**config.mk**
```make
export PLATFORM = ihp-sg13g2
export DESIGN_NAME = alu_issue
export DESIGN_NICKNAME = d
export VERILOG_FILES = /design/src/rtl/alu_issue.sv
export SDC_FILE = /design/constraint.sdc
export NUM_CORES = 1
export LEC_CHECK = 0
export ABC_AREA = 1
export CAP_MARGIN = 5
export CORE_MARGIN = 18
export CORE_UTILIZATION = 63
export DETAILED_ROUTE_END_ITERATION = 10
export DONT_BUFFER_PORTS = 1
export PLACE_DENSITY = 0.83
export SLEW_MARGIN = 30
export SYNTH_ARGS = -nofsm -noshare
export SYNTH_HDL_FRONTEND = slang
export SYNTH_SLANG_ARGS = --single-unit
```
**constraint.sdc**
```tcl
create_clock -name clk -period 2.8 [get_ports clk]
set_input_delay 0.28 -clock clk [delete_from_list [all_inputs] [get_ports clk]]
set_output_delay 0.28 -clock clk [all_outputs]
set_load 0.05 [all_outputs]
```
**src/rtl/alu_issue.sv**
```systemverilog
// Issue stage in front of the 3-bit-opcode ALU.
// Holds one decoded instruction, resolves its operands from the stored register-file values, the
// immediate and the f1/f2 producer paths, and presents them to the ALU with a valid/ready handshake.
// Optional feature: define ALU_ISSUE_FWD_EN to enable the f1/f2 forwarding muxes. Without it the
// entry stalls on any pending producer and picks the value up through writeback snooping.
module alu_issue #(
  parameter int unsigned WIDTH = 32,
  parameter int unsigned REGW  = 5
) (
  input  logic             clk,
  input  logic             rst,
  // decode side
  input  logic             in_valid,
  output logic             in_ready,
  input  logic [REGW-1:0]  in_rs1,
  input  logic [REGW-1:0]  in_rs2,
  input  logic [WIDTH-1:0] in_v1,
  input  logic [WIDTH-1:0] in_v2,
  input  logic [WIDTH-1:0] in_imm,
  input  logic             in_use_imm,
  input  logic [2:0]       in_f,
  input  logic [REGW-1:0]  in_rd,
  input  logic             in_we,
  input  logic             flush,
  // EX/MEM producer
  input  logic             f1_we,
  input  logic [REGW-1:0]  f1_rd,
  input  logic [WIDTH-1:0] f1_data,
  input  logic             f1_rdy,
  // MEM/WB producer, also this cycle's register-file write
  input  logic             f2_we,
  input  logic [REGW-1:0]  f2_rd,
  input  logic [WIDTH-1:0] f2_data,
  // ALU side
  output logic             out_valid,
  input  logic             out_ready,
  output logic [WIDTH-1:0] alu_a,
  output logic [WIDTH-1:0] alu_b,
  output logic [2:0]       alu_f,
  output logic [REGW-1:0]  out_rd,
  output logic             out_we
);

  logic             full_q, full_d;
  logic [REGW-1:0]  rs1_q, rs1_d, rs2_q, rs2_d, rd_q, rd_d;
  logic [WIDTH-1:0] v1_q, v1_d, v2_q, v2_d, imm_q, imm_d;
  logic             use_imm_q, use_imm_d, we_q, we_d;
  logic [2:0]       f_q, f_d;

  // Producer matches against the held sources; x0 never matches, an unused rs2 never matches.
  logic f1_hit1, f1_hit2, f2_hit1, f2_hit2;
  // Same-cycle writeback matches against the incoming sources, for the capture edge.
  logic cap_hit1, cap_hit2;
  logic hazard, release_c, accept;
  logic [WIDTH-1:0] a_res, b_res;

  // Source/producer match decode for the held entry and the incoming instruction
  always_comb begin
    f1_hit1  = f1_we && (f1_rd == rs1_q) && (rs1_q != '0);
    f1_hit2  = f1_we && (f1_rd == rs2_q) && (rs2_q != '0) && !use_imm_q;
    f2_hit1  = f2_we && (f2_rd == rs1_q) && (rs1_q != '0);
    f2_hit2  = f2_we && (f2_rd == rs2_q) && (rs2_q != '0) && !use_imm_q;
    cap_hit1 = f2_we && (f2_rd == in_rs1) && (in_rs1 != '0);
    cap_hit2 = f2_we && (f2_rd == in_rs2) && (in_rs2 != '0) && !in_use_imm;
  end

`ifdef ALU_ISSUE_FWD_EN
  // Forwarding muxes: f1 beats f2 beats the stored value; only a not-ready f1 stalls
  always_comb begin
    hazard = full_q && (f1_hit1 || f1_hit2) && !f1_rdy;
    if (rs1_q == '0)  a_res = '0;
    else if (f1_hit1) a_res = f1_data;
    else if (f2_hit1) a_res = f2_data;
    else              a_res = v1_q;
    if (rs2_q == '0)  b_res = '0;
    else if (f1_hit2) b_res = f1_data;
    else if (f2_hit2) b_res = f2_data;
    else              b_res = v2_q;
  end
`else
  logic unused_fwd;
  assign unused_fwd = ^{f1_data, f1_rdy};

  // No forwarding: wait out every pending producer, the snoop delivers its value
  always_comb begin
    hazard = full_q && (f1_hit1 || f1_hit2 || f2_hit1 || f2_hit2);
    a_res  = (rs1_q == '0) ? '0 : v1_q;
    b_res  = (rs2_q == '0) ? '0 : v2_q;
  end
`endif

  // Handshake and outputs; an empty entry drives all zeros
  always_comb begin
    out_valid = full_q && !hazard;
    release_c = out_valid && out_ready;
    in_ready  = !full_q || release_c;
    accept    = in_valid && in_ready && !flush;
    alu_a     = full_q ? a_res : '0;
    alu_b     = !full_q ? '0 : (use_imm_q ? imm_q : b_res);
    alu_f     = full_q ? f_q : 3'd0;
    out_rd    = full_q ? rd_q : '0;
    out_we    = full_q && we_q;
  end

  // Next entry: flush > accept (with capture snoop) > release > hold (with snoop)
  always_comb begin
    full_d    = full_q;
    rs1_d     = rs1_q;
    rs2_d     = rs2_q;
    v1_d      = v1_q;
    v2_d      = v2_q;
    imm_d     = imm_q;
    use_imm_d = use_imm_q;
    f_d       = f_q;
    rd_d      = rd_q;
    we_d      = we_q;
    if (flush) begin
      full_d = 1'b0;
    end else if (accept) begin
      full_d    = 1'b1;
      rs1_d     = in_rs1;
      rs2_d     = in_rs2;
      v1_d      = cap_hit1 ? f2_data : in_v1;
      v2_d      = cap_hit2 ? f2_data : in_v2;
      imm_d     = in_imm;
      use_imm_d = in_use_imm;
      f_d       = in_f;
      rd_d      = in_rd;
      we_d      = in_we;
    end else if (release_c) begin
      full_d = 1'b0;
    end else if (full_q) begin
      if (f2_hit1) v1_d = f2_data;
      if (f2_hit2) v2_d = f2_data;
    end
  end

  // Entry register with asynchronous reset
  always_ff @(posedge clk or posedge rst) begin
    if (rst) begin
      full_q    <= 1'b0;
      rs1_q     <= '0;
      rs2_q     <= '0;
      v1_q      <= '0;
      v2_q      <= '0;
      imm_q     <= '0;
      use_imm_q <= 1'b0;
      f_q       <= 3'd0;
      rd_q      <= '0;
      we_q      <= 1'b0;
    end else begin
      full_q    <= full_d;
      rs1_q     <= rs1_d;
      rs2_q     <= rs2_d;
      v1_q      <= v1_d;
      v2_q      <= v2_d;
      imm_q     <= imm_d;
      use_imm_q <= use_imm_d;
      f_q       <= f_d;
      rd_q      <= rd_d;
      we_q      <= we_d;
    end
  end

endmodule
```
==> results of run 1 <==
## per-stage QoR
stage	instance area [sq um]	instances	hold slack [ns]	setup slack, ns	power (W)
final	14400	1024	0.0286	0.440	0.00612
after CTS	14400	1023	0.00142	0.432	0.00612
after global placement	12800	961	0.280	0.716	0.00371
after global routing	14400	1024	0.00188	0.272	0.00633
after floorplan	12800	923	0.269	0.307	0.00358
after detailed placement	12800	961	0.282	0.636	0.00374
## Yosys cell counts (all sizes together)
master	n
nand4	4
a21oi	37
nor3	2
o21ai	47
nand3	133
dfrbpq	117
and2	1
nor2	20
xor2	4
nor2b	33
buf	64
inv	128
xnor2	14
nand2b	1
nor4	2
a221oi	1
a22oi	1
nand2	271
mux2	43
## power by group
group / switching, W / total, W / internal [W]
clock network: 0.000671 / 0.00237 / 0.00170
logic: 0.000582 / 0.000890 / 0.000307
registers: 0.000139 / 0.00286 / 0.00272
total: 0.00139 / 0.00612 / 0.00473
## layer usage
metal	vias up	track usage
Metal1	3191	-
Metal2	2844	0.290
Metal3	194	0.206
Metal4	4	0.00113
Metal5	-	0
## logic make-up (layout without fill, tap and decap cells)
kind of cell	count (synthesis)	in the layout	synth area share
AND/OR/NAND/NOR	467	467	0.293
buffers and inverters	192	293	0.117
flip-flops	117	117	0.447
AO/OA/AOI/OAI	86	86	0.0622
multiplexers	43	43	0.0608
XOR/XNOR	18	18	0.0204
## path summary, 6_finish.rpt
| path | startpoint | to | depth (start not counted) |
|---|---|---|---|
| max | use_imm_q | alu_b[14] | 9 |
| min | in_rs2[0] | rs2_q[0] | 2 |
| max reg2reg | rs2_q[0] | imm_q[7] | 14 |
| min reg2reg | v1_q[3] | v1_q[3] | 2 |
| max in group asynchronous | rst | imm_q[18] | 4 |
| min in group asynchronous | rst | v1_q[20] | 1 |
## state kept, by name (all words and copies together), names as in the netlist
| signal | count |
|---|---|
| use_imm_q | 1 |
| full_q | 1 |
| rs2_q | 5 |
| v1_q | 32 |
| rs1_q | 5 |
| f_q | 3 |
| rd_q | 5 |
| imm_q | 32 |
| we_q | 1 |
| v2_q | 32 |
## layout make-up
cell class	instances	area, sq um	share of cell area
Sequential cell	117	5730	0.398
Multi-Input combinational cell	614	5600	0.388
Clock buffer	49	1500	0.104
Timing Repair Buffer	105	806	0.0559
Inverter	128	717	0.0497
Clock inverter	11	59.9	0.00415
## what timing repair did
action | CTS | global route
hold endpoints to repair | 2 | 1
hold buffers | 2 | 1
endpoints found under the setup margin | 0 | 0
setup buffers | 0 | 0
==> summary.md, run 1 <==
| Metric | Value |
|---|---|
| DP HPWL | `23600 microns` |
| WL Metal3 | `14200 microns` |
| Most common cell after layout, fill and taps aside | `nand2_1` |
| Worst vdd ir | `~5.9 mV` |
| Crit path kind | `flop to primary output` |
| Most used cells in the layout excluding fill and tap cells | `nand2_1, nand3_1, inv_1` |
| Crit Path Max Fanout | `8` |
| DIE AREA | `0.0319 sq mm` |
| Antenna Cells | `0` |
| CP Buf/Inv Count | `7` |
| Max-fanout violation count | `1` |
| CP endpoint kind | `primary output` |
| Die X | `179 microns` |
| Drt wl/cell | `29.0 microns` |
| Layout cell share with drive strength beyond 1 | `0.0732` |
| Layout Utilization | `0.726` |
| WP data arrival | `2.08 ns` |
| Critical-path top delay cell | `a21oi_1` |
| Post-Syn Nets | `approximately 1100` |
| Tapcells | `0` |
| Crit-path max cell delay | `0.38 ns` |
| Area Overhead vs Synth | `12.4%` |
| CTS clk-pin slew, worst paths | `0.02 ns` |
| Gates resized, CTS repair | `0` |
| H-tree Lvls | `5` |
| Clock Skew | `0.00924 ns` |
| Max frequency | `424 MHz` |
| Synth top area share | `0.447` |
| Clk buf depth | `3` |
| 1st-iter DRT viols | `373` |
| CTS Buf Count | `49` |
| CTS tree | `built` |
| Routed wl Metal4 | `between 1000 and 1500 microns` |
| DR top layer | `Metal5` |
| Slew HR | `0.786` |
| R2r setup slk | `0.57 ns` |
| YS warnings | `1` |
| WL Metal2 | `14300 microns` |
| CORE AREA | `slightly below 0.02 sq mm` |
| FF+latch count, synth | `about 120` |
| Filler cells | `between 900 and 1000` |
| Largest net degree at the start of global routing | `17` |
| Lkg Pwr | `between 400 and 500 nW` |
| CP delay by family, top | `buffers and inverters` |
| Post-route ant nets | `0` |
| Gpl congestion | `0.578` |
| Final setup vio count | `0` |
| Hold Vio Cnt, Final | `0` |
| Antenna violations before repair | `0` |
| Fin crit period | `about 2.4 ns` |
| Startpoint Class | `flop` |
| CP required | `2.52 ns` |
| Outcome | `finished with violations` |
| Most used cell, CP | `buf_1` |
| Seq/Total Area, Yosys | `0.447` |
| Initial Util | `0.646` |
| Post-synth top area cell | `dfrbpq_1` |
| Synth top area cells | `dfrbpq_1, nand2_1, nand3_1` |
| Post-synthesis cell count | `about 920` |
| Vias/cell | `roughly 6` |
| Setup TNS | `0 ns` |
| Global route overflow | `0` |
| IO Pins | `273` |
| Routed WL | `29700 microns` |
| Vias | `roughly 6200` |
| Die span in y | `179 microns` |
| Hold Path Class | `primary input to flop` |
| DRC Markers | `0` |
| Unrepaired setup endpoints after global routing | `no` |
| Mapped cell area | `0.0128 sq mm` |
| PD cells | `424 mW/mm^2` |
| First-pass GRT wire length | `43300 microns` |
| Failing checks | `fanout limit` |
| DRT Pass-1 Iters | `4` |
| Crit-path cells | `inv_1 > buf_1 > buf_1 > buf_1 > buf_1 > buf_1 > buf_1 > o21ai_1 > a21oi_1` |
| Number of global-route vias before repair | `6287` |
| Avg Inst Size Synth | `13.9 sq um` |
| Nets@finish | `~1200` |
| Period utilization | `0.843` |
| Max Slew Vio Count | `0` |
| Cell Rows | `37` |
| IO Port Bufs | `0` |
| Root Buffer | `buf_8` |
| Distinct cells, synth | `28` |
| Total of max-cap violations | `0` |
| Worst-Skew Late Latency | `0.36 ns` |
| CTS Sinks | `about 120` |
| GRT Overall Usage | `0.122` |
| Slew @ Worst Pin | `0.536 ns` |
Power figures use the tool's default switching activity.
==> run 2: changes to the inputs <==
clock period = 2.29 ns   (was 2.8 ns; I/O delays follow)
==> summary.md, run 2 (synthesis gave the netlist of run 1 again) <==
| Metric | Value |
|---|---|
| Antenna violations before repair | `0` |
| Crit Path Max Fanout | `8` |
| Lkg Pwr | `between 400 and 500 nW` |
| Top Registers | `imm_q (32), v1_q (32), v2_q (32)` |
| WL Metal3 | `14400 microns` |
| Worst-Skew Late Latency | `roughly 0.36 ns` |
| Outcome | `finished with violations` |
| GR Util Metal3 | `0.213` |
| Clock Skew | `0.00934 ns` |
| Area Overhead vs Synth | `19.3%` |
| H-tree Lvls | `5` |
| Period utilization | `0.959` |
| Crit path kind | `flop to primary output` |
| Filler cells | `841` |
| PD cells | `roughly 490 mW/mm^2` |
| Vias | `roughly 6600` |
| Hold Path Class | `primary input to flop` |
| Initial Util | `0.646` |
| Antenna Cells | `0` |
| WL Metal2 | `15500 microns` |
| Die X | `179 microns` |
| CTS clk-pin slew, worst paths | `~0.020 ns` |
| CP required | `2.06 ns` |
| DIE AREA | `0.0319 sq mm` |
| First-pass GRT wire length | `approximately 47000 microns` |
| Fin crit period | `approximately 2.2 ns` |
| Failing checks | `fanout limit` |
| Hold Vio Cnt, Final | `0` |
| DRT Pass-1 Iters | `5` |
| Number of global-route vias before repair | `6693` |
| Metal4 Track Usage GR | `0.00482` |
| Gr busiest metal | `Metal2` |
| Vias/cell | `6.06` |
| Layout cell share with drive strength beyond 1 | `0.0712` |
| CTS Buf Count | `~50` |
| Final setup vio count | `0` |
| Most used cells in the layout excluding fill and tap cells | `nand2_1, nand3_1, inv_1` |
| IO Pins | `273` |
| CTS Sinks | `117` |
| Gpl congestion | `0.584` |
| Global route overflow | `0` |
| Max frequency | `between 400 and 500 MHz` |
| Metal2 usage | `0.319` |
| Max-fanout violation count | `1` |
| Post-route ant nets | `0` |
| Worst setup slack after layout | `about 0.095 ns` |
| Most common cell after layout, fill and taps aside | `nand2_1` |
| Tapcells | `0` |
| CP endpoint kind | `primary output` |
| Slew HR | `0.791` |
| DRC Markers | `0` |
| GRT Overall Usage | `0.131` |
| Cell Rows | `37` |
| Setup bufs post-CTS | `0` |
| Root Buffer | `buf_8` |
| Routed WL | `between 30000 and 40000 microns` |
| Total of max-cap violations | `0` |
| Nets@finish | `1271` |
| Slew @ Worst Pin | `0.525 ns` |
| Worst vdd ir | `just under 9 mV` |
| Startpoint Class | `flop` |
| CORE AREA | `0.0199 sq mm` |
| WP data arrival | `between 1.5 and 2 ns` |
| DP HPWL | `23700 microns` |
| Drt wl/cell | `29.1 microns` |
| Min Hold Slack | `0.0139 ns` |
| Routed wl Metal4 | `approximately 1700 microns` |
| Die span in y | `179 microns` |
| 1st-iter DRT viols | `460` |
| IO Port Bufs | `0` |
| Max Slew Vio Count | `0` |
| Post-Place Worst Slack | `0.285 ns` |
| CTS tree | `built` |
| Unrepaired setup endpoints after global routing | `yes` |
| Clk buf depth | `3` |
| Largest net degree at the start of global routing | `17` |
==> run 2: worst paths after layout <==
path	slack (ns)	start	cells after the start	to
min in group asynchronous	0.07	rst	1	v1_q[11]
hold reg to reg	0.29	v1_q[2]	2	v1_q[2]
max in group asynchronous	1.45	rst	4	imm_q[19]
setup / recovery	0.09	use_imm_q	7	alu_b[8]
hold / removal	0.01	in_rs1[3]	1	rs1_q[3]
setup reg to reg	0.25	rs1_q[3]	15	rd_q[1]
==> run 2: cell type report <==
type	count	area (sq um)	area share
multi-input cells	614	5610	0.366
clock inverters	11	59.9	0.00391
inverters	128	719	0.0469
repair buffers	163	1690	0.110
clock buffers	49	1500	0.0982
flip-flops and latches	117	5730	0.374
==> run 2: metrics by stage <==
stage	setup TNS (ns)	utilization	instances	total power [W]	instance area [sq um]
global route	-0.0979	0.771	1082	0.00781	15300
detailed placement	0	0.648	969	0.00458	12900
CTS	0	0.768	1080	0.00753	15300
global placement	0	0.648	969	0.00454	12900
floorplan	0	-	923	0.00437	12800
finish	0	0.771	1082	0.00756	15300
==> run 2: power breakdown <==
part | total (W) | internal [W] | switching (W)
combinational | 0.00116 | 0.000425 | 0.000732
sequential | 0.00350 | 0.00333 | 0.000173
clock | 0.00290 | 0.00208 | 0.000825
total | 0.00756 | 0.00583 | 0.00173
==> run 2: critical path, cell delays in order, from the launching register on <==
cell	delay, ns
dfrbpq_1	0.17
inv_1	0.10
buf_1	0.18
buf_1	0.21
buf_1	0.22
buf_1	0.23
o21ai_1	0.11
a21oi_1	0.39
==> run 2: timing repair <==
item                                   in CTS  in global routing
resized for setup                           0                  2
endpoints found under the hold margin      50                  2
hold buffers                               51                  2
setup endpoints to repair                   0                  8
==> run 2: routing by layer <==
metal,up-vias,share of wire
Metal5,-,0.00022
Metal4,2,0.053
Metal3,254,0.46
Metal2,2998,0.49
Metal1,3302,-
==> run 3: changes to the inputs <==
BUFFER_PORTS_ARGS = -buffer_cell sg13g2_buf_1   (was default)
CORE_UTILIZATION = 52   (was 63)
DONT_BUFFER_PORTS = default   (was 1)
==> summary.md, run 3 (synthesis gave the netlist of run 1 again) <==
| Metric | Value |
|---|---|
| DRT Pass-1 Iters | `5` |
| Antenna violations before repair | `0` |
| Number of global-route vias before repair | `7130` |
| H-tree Lvls | `5` |
| RR Endpoint | `v1_q[20]` |
| 1st-iter DRT viols | `between 300 and 400` |
| Gates resized, CTS repair | `0` |
| Setup TNS | `0 ns` |
| Failing checks | `fanout limit` |
| Max Slew Vio Count | `0` |
| Clock Skew | `0.00950 ns` |
| Drt wl/cell | `roughly 25 microns` |
| CTS Buf Count | `49` |
| CORE AREA | `~0.024 sq mm` |
| IO Pins | `roughly 270` |
| CTS Sinks | `117` |
| Nets@finish | `1456` |
| Worst-Skew Late Latency | `0.36 ns` |
| Slew @ Worst Pin | `0.432 ns` |
| Cell Rows | `between 40 and 50` |
| Top Registers | `imm_q (32), v1_q (32), v2_q (32)` |
| Die X | `193 microns` |
| Slew HR | `0.828` |
| Total of max-cap violations | `0` |
| Max-fanout violation count | `1` |
| Hold Vio Cnt, Final | `0` |
| Global route overflow | `0` |
| Crit path kind | `flop to primary output` |
| IO Port Bufs | `239` |
| Layout Cells excl Fill | `1267` |
| PD cells | `470 mW/mm^2` |
| Max frequency | `495 MHz` |
| Unrepaired setup endpoints after global routing | `no` |
| Area Overhead vs Synth | `26.0%` |
| Fin crit period | `about 2.0 ns` |
| Most common cell after layout, fill and taps aside | `buf_1` |
| Routed WL | `31300 microns` |
| Vias/cell | `5.51` |
| CP endpoint kind | `primary output` |
| Antenna Cells | `0` |
| Outcome | `finished with violations` |
| Lkg Pwr | `between 600 and 700 nW` |
| CTS tree | `built` |
| Placed instance count | `1207` |
| CTS clk-pin slew, worst paths | `around 0.020 ns` |
| Clk buf depth | `3` |
| Tapcells | `0` |
| Hold Path Class | `primary input to flop` |
| DIE AREA | `around 0.037 sq mm` |
| Worst R2R Path Depth | `17` |
| Hold-critical path depth | `2` |
| Period utilization | `0.882` |
| CP required | `2.06 ns` |
| GRT Overall Usage | `0.111` |
| Layout cell share with drive strength beyond 1 | `0.0624` |
| First-pass GRT wire length | `46900 microns` |
| Startpoint Class | `flop` |
| Final setup vio count | `0` |
| Critical R2R Launch | `rs1_q[3]` |
| Post-route ant nets | `0` |
| DRC Markers | `0` |
| Layout Utilization | `0.667` |
| DP HPWL | `25800 microns` |
| Worst vdd ir | `roughly 32 mV` |
| Worst hold start | `in_rd[0]` |
| Setup bufs post-CTS | `0` |
| R2r setup slk | `0.39 ns` |
| Vias | `6987` |
| Root Buffer | `buf_8` |
| Crit Path Max Fanout | `8` |
| Die span in y | `193 microns` |
| Min-Delay Endpoint | `rd_q[0]` |
| CTS Hold Bufs | `0` |
| Most used cells in the layout excluding fill and tap cells | `buf_1, nand2_1, nand3_1` |
| Gpl congestion | `approximately 0.57` |
| Initial Util | `0.529` |
| Largest net degree at the start of global routing | `17` |
| WP data arrival | `1.79 ns` |
-- run 3: worst max-delay path: stages (launching register included) --
cell and delay, ns:
dfrbpq_1 0.22, nor2_2 0.08, nand2_1 0.09, o21ai_1 0.37, buf_1 0.26, buf_1 0.17, nor2b_1 0.06, buf_1 0.19
-- run 3: per-layer routing --
layer	track usage	routed length, microns	part of all wire	vias up
Metal1	-	-	-	3687
Metal2	0.272	16000	0.51	3099
Metal3	0.177	13900	0.44	201
Metal4	0.00767	1430	0.046	0
Metal5	0	0	0	-
-- run 3: power by group --
part           switching (W)  internal [W]  total, W
Sequential          0.000162       0.00333   0.00349
Clock               0.000817       0.00208   0.00290
Combinational       0.000749      0.000458   0.00121
Total                0.00173       0.00586   0.00759
-- run 3: final cells by class --
class                      instances  area [sq um]
clock buffer                      49          1500
multi-input combinational        614          5600
fill                            1251          8080
inverter                         128           719
timing repair buffer             348          2560
sequential                       117          5730
clock inverter                    11          59.9
-- run 3: worst max path at each step --
stage	start	to	cells past startpoint
after global placement	f2_rd[0]	v1_q[31]	18
after global routing	rs1_q[3]	alu_a[12]	7
after detailed placement	f2_rd[0]	v1_q[20]	18
final	rs1_q[3]	alu_a[12]	7
after CTS	rs1_q[3]	alu_a[12]	7
after floorplan	f2_rd[3]	imm_q[0]	15
-- run 3: through the flow --
step	hold WS (ns)	cell area, sq um	setup WS (ns)	power (W)
floorplan	0.269	12800	0.706	0.00437
global placement	0.280	14600	0.382	0.00467
detailed placement	0.284	14600	0.326	0.00470
CTS	0.0304	16200	0.250	0.00762
global route	0.0107	16200	0.126	0.00788
finish	0.0551	16200	0.269	0.00759
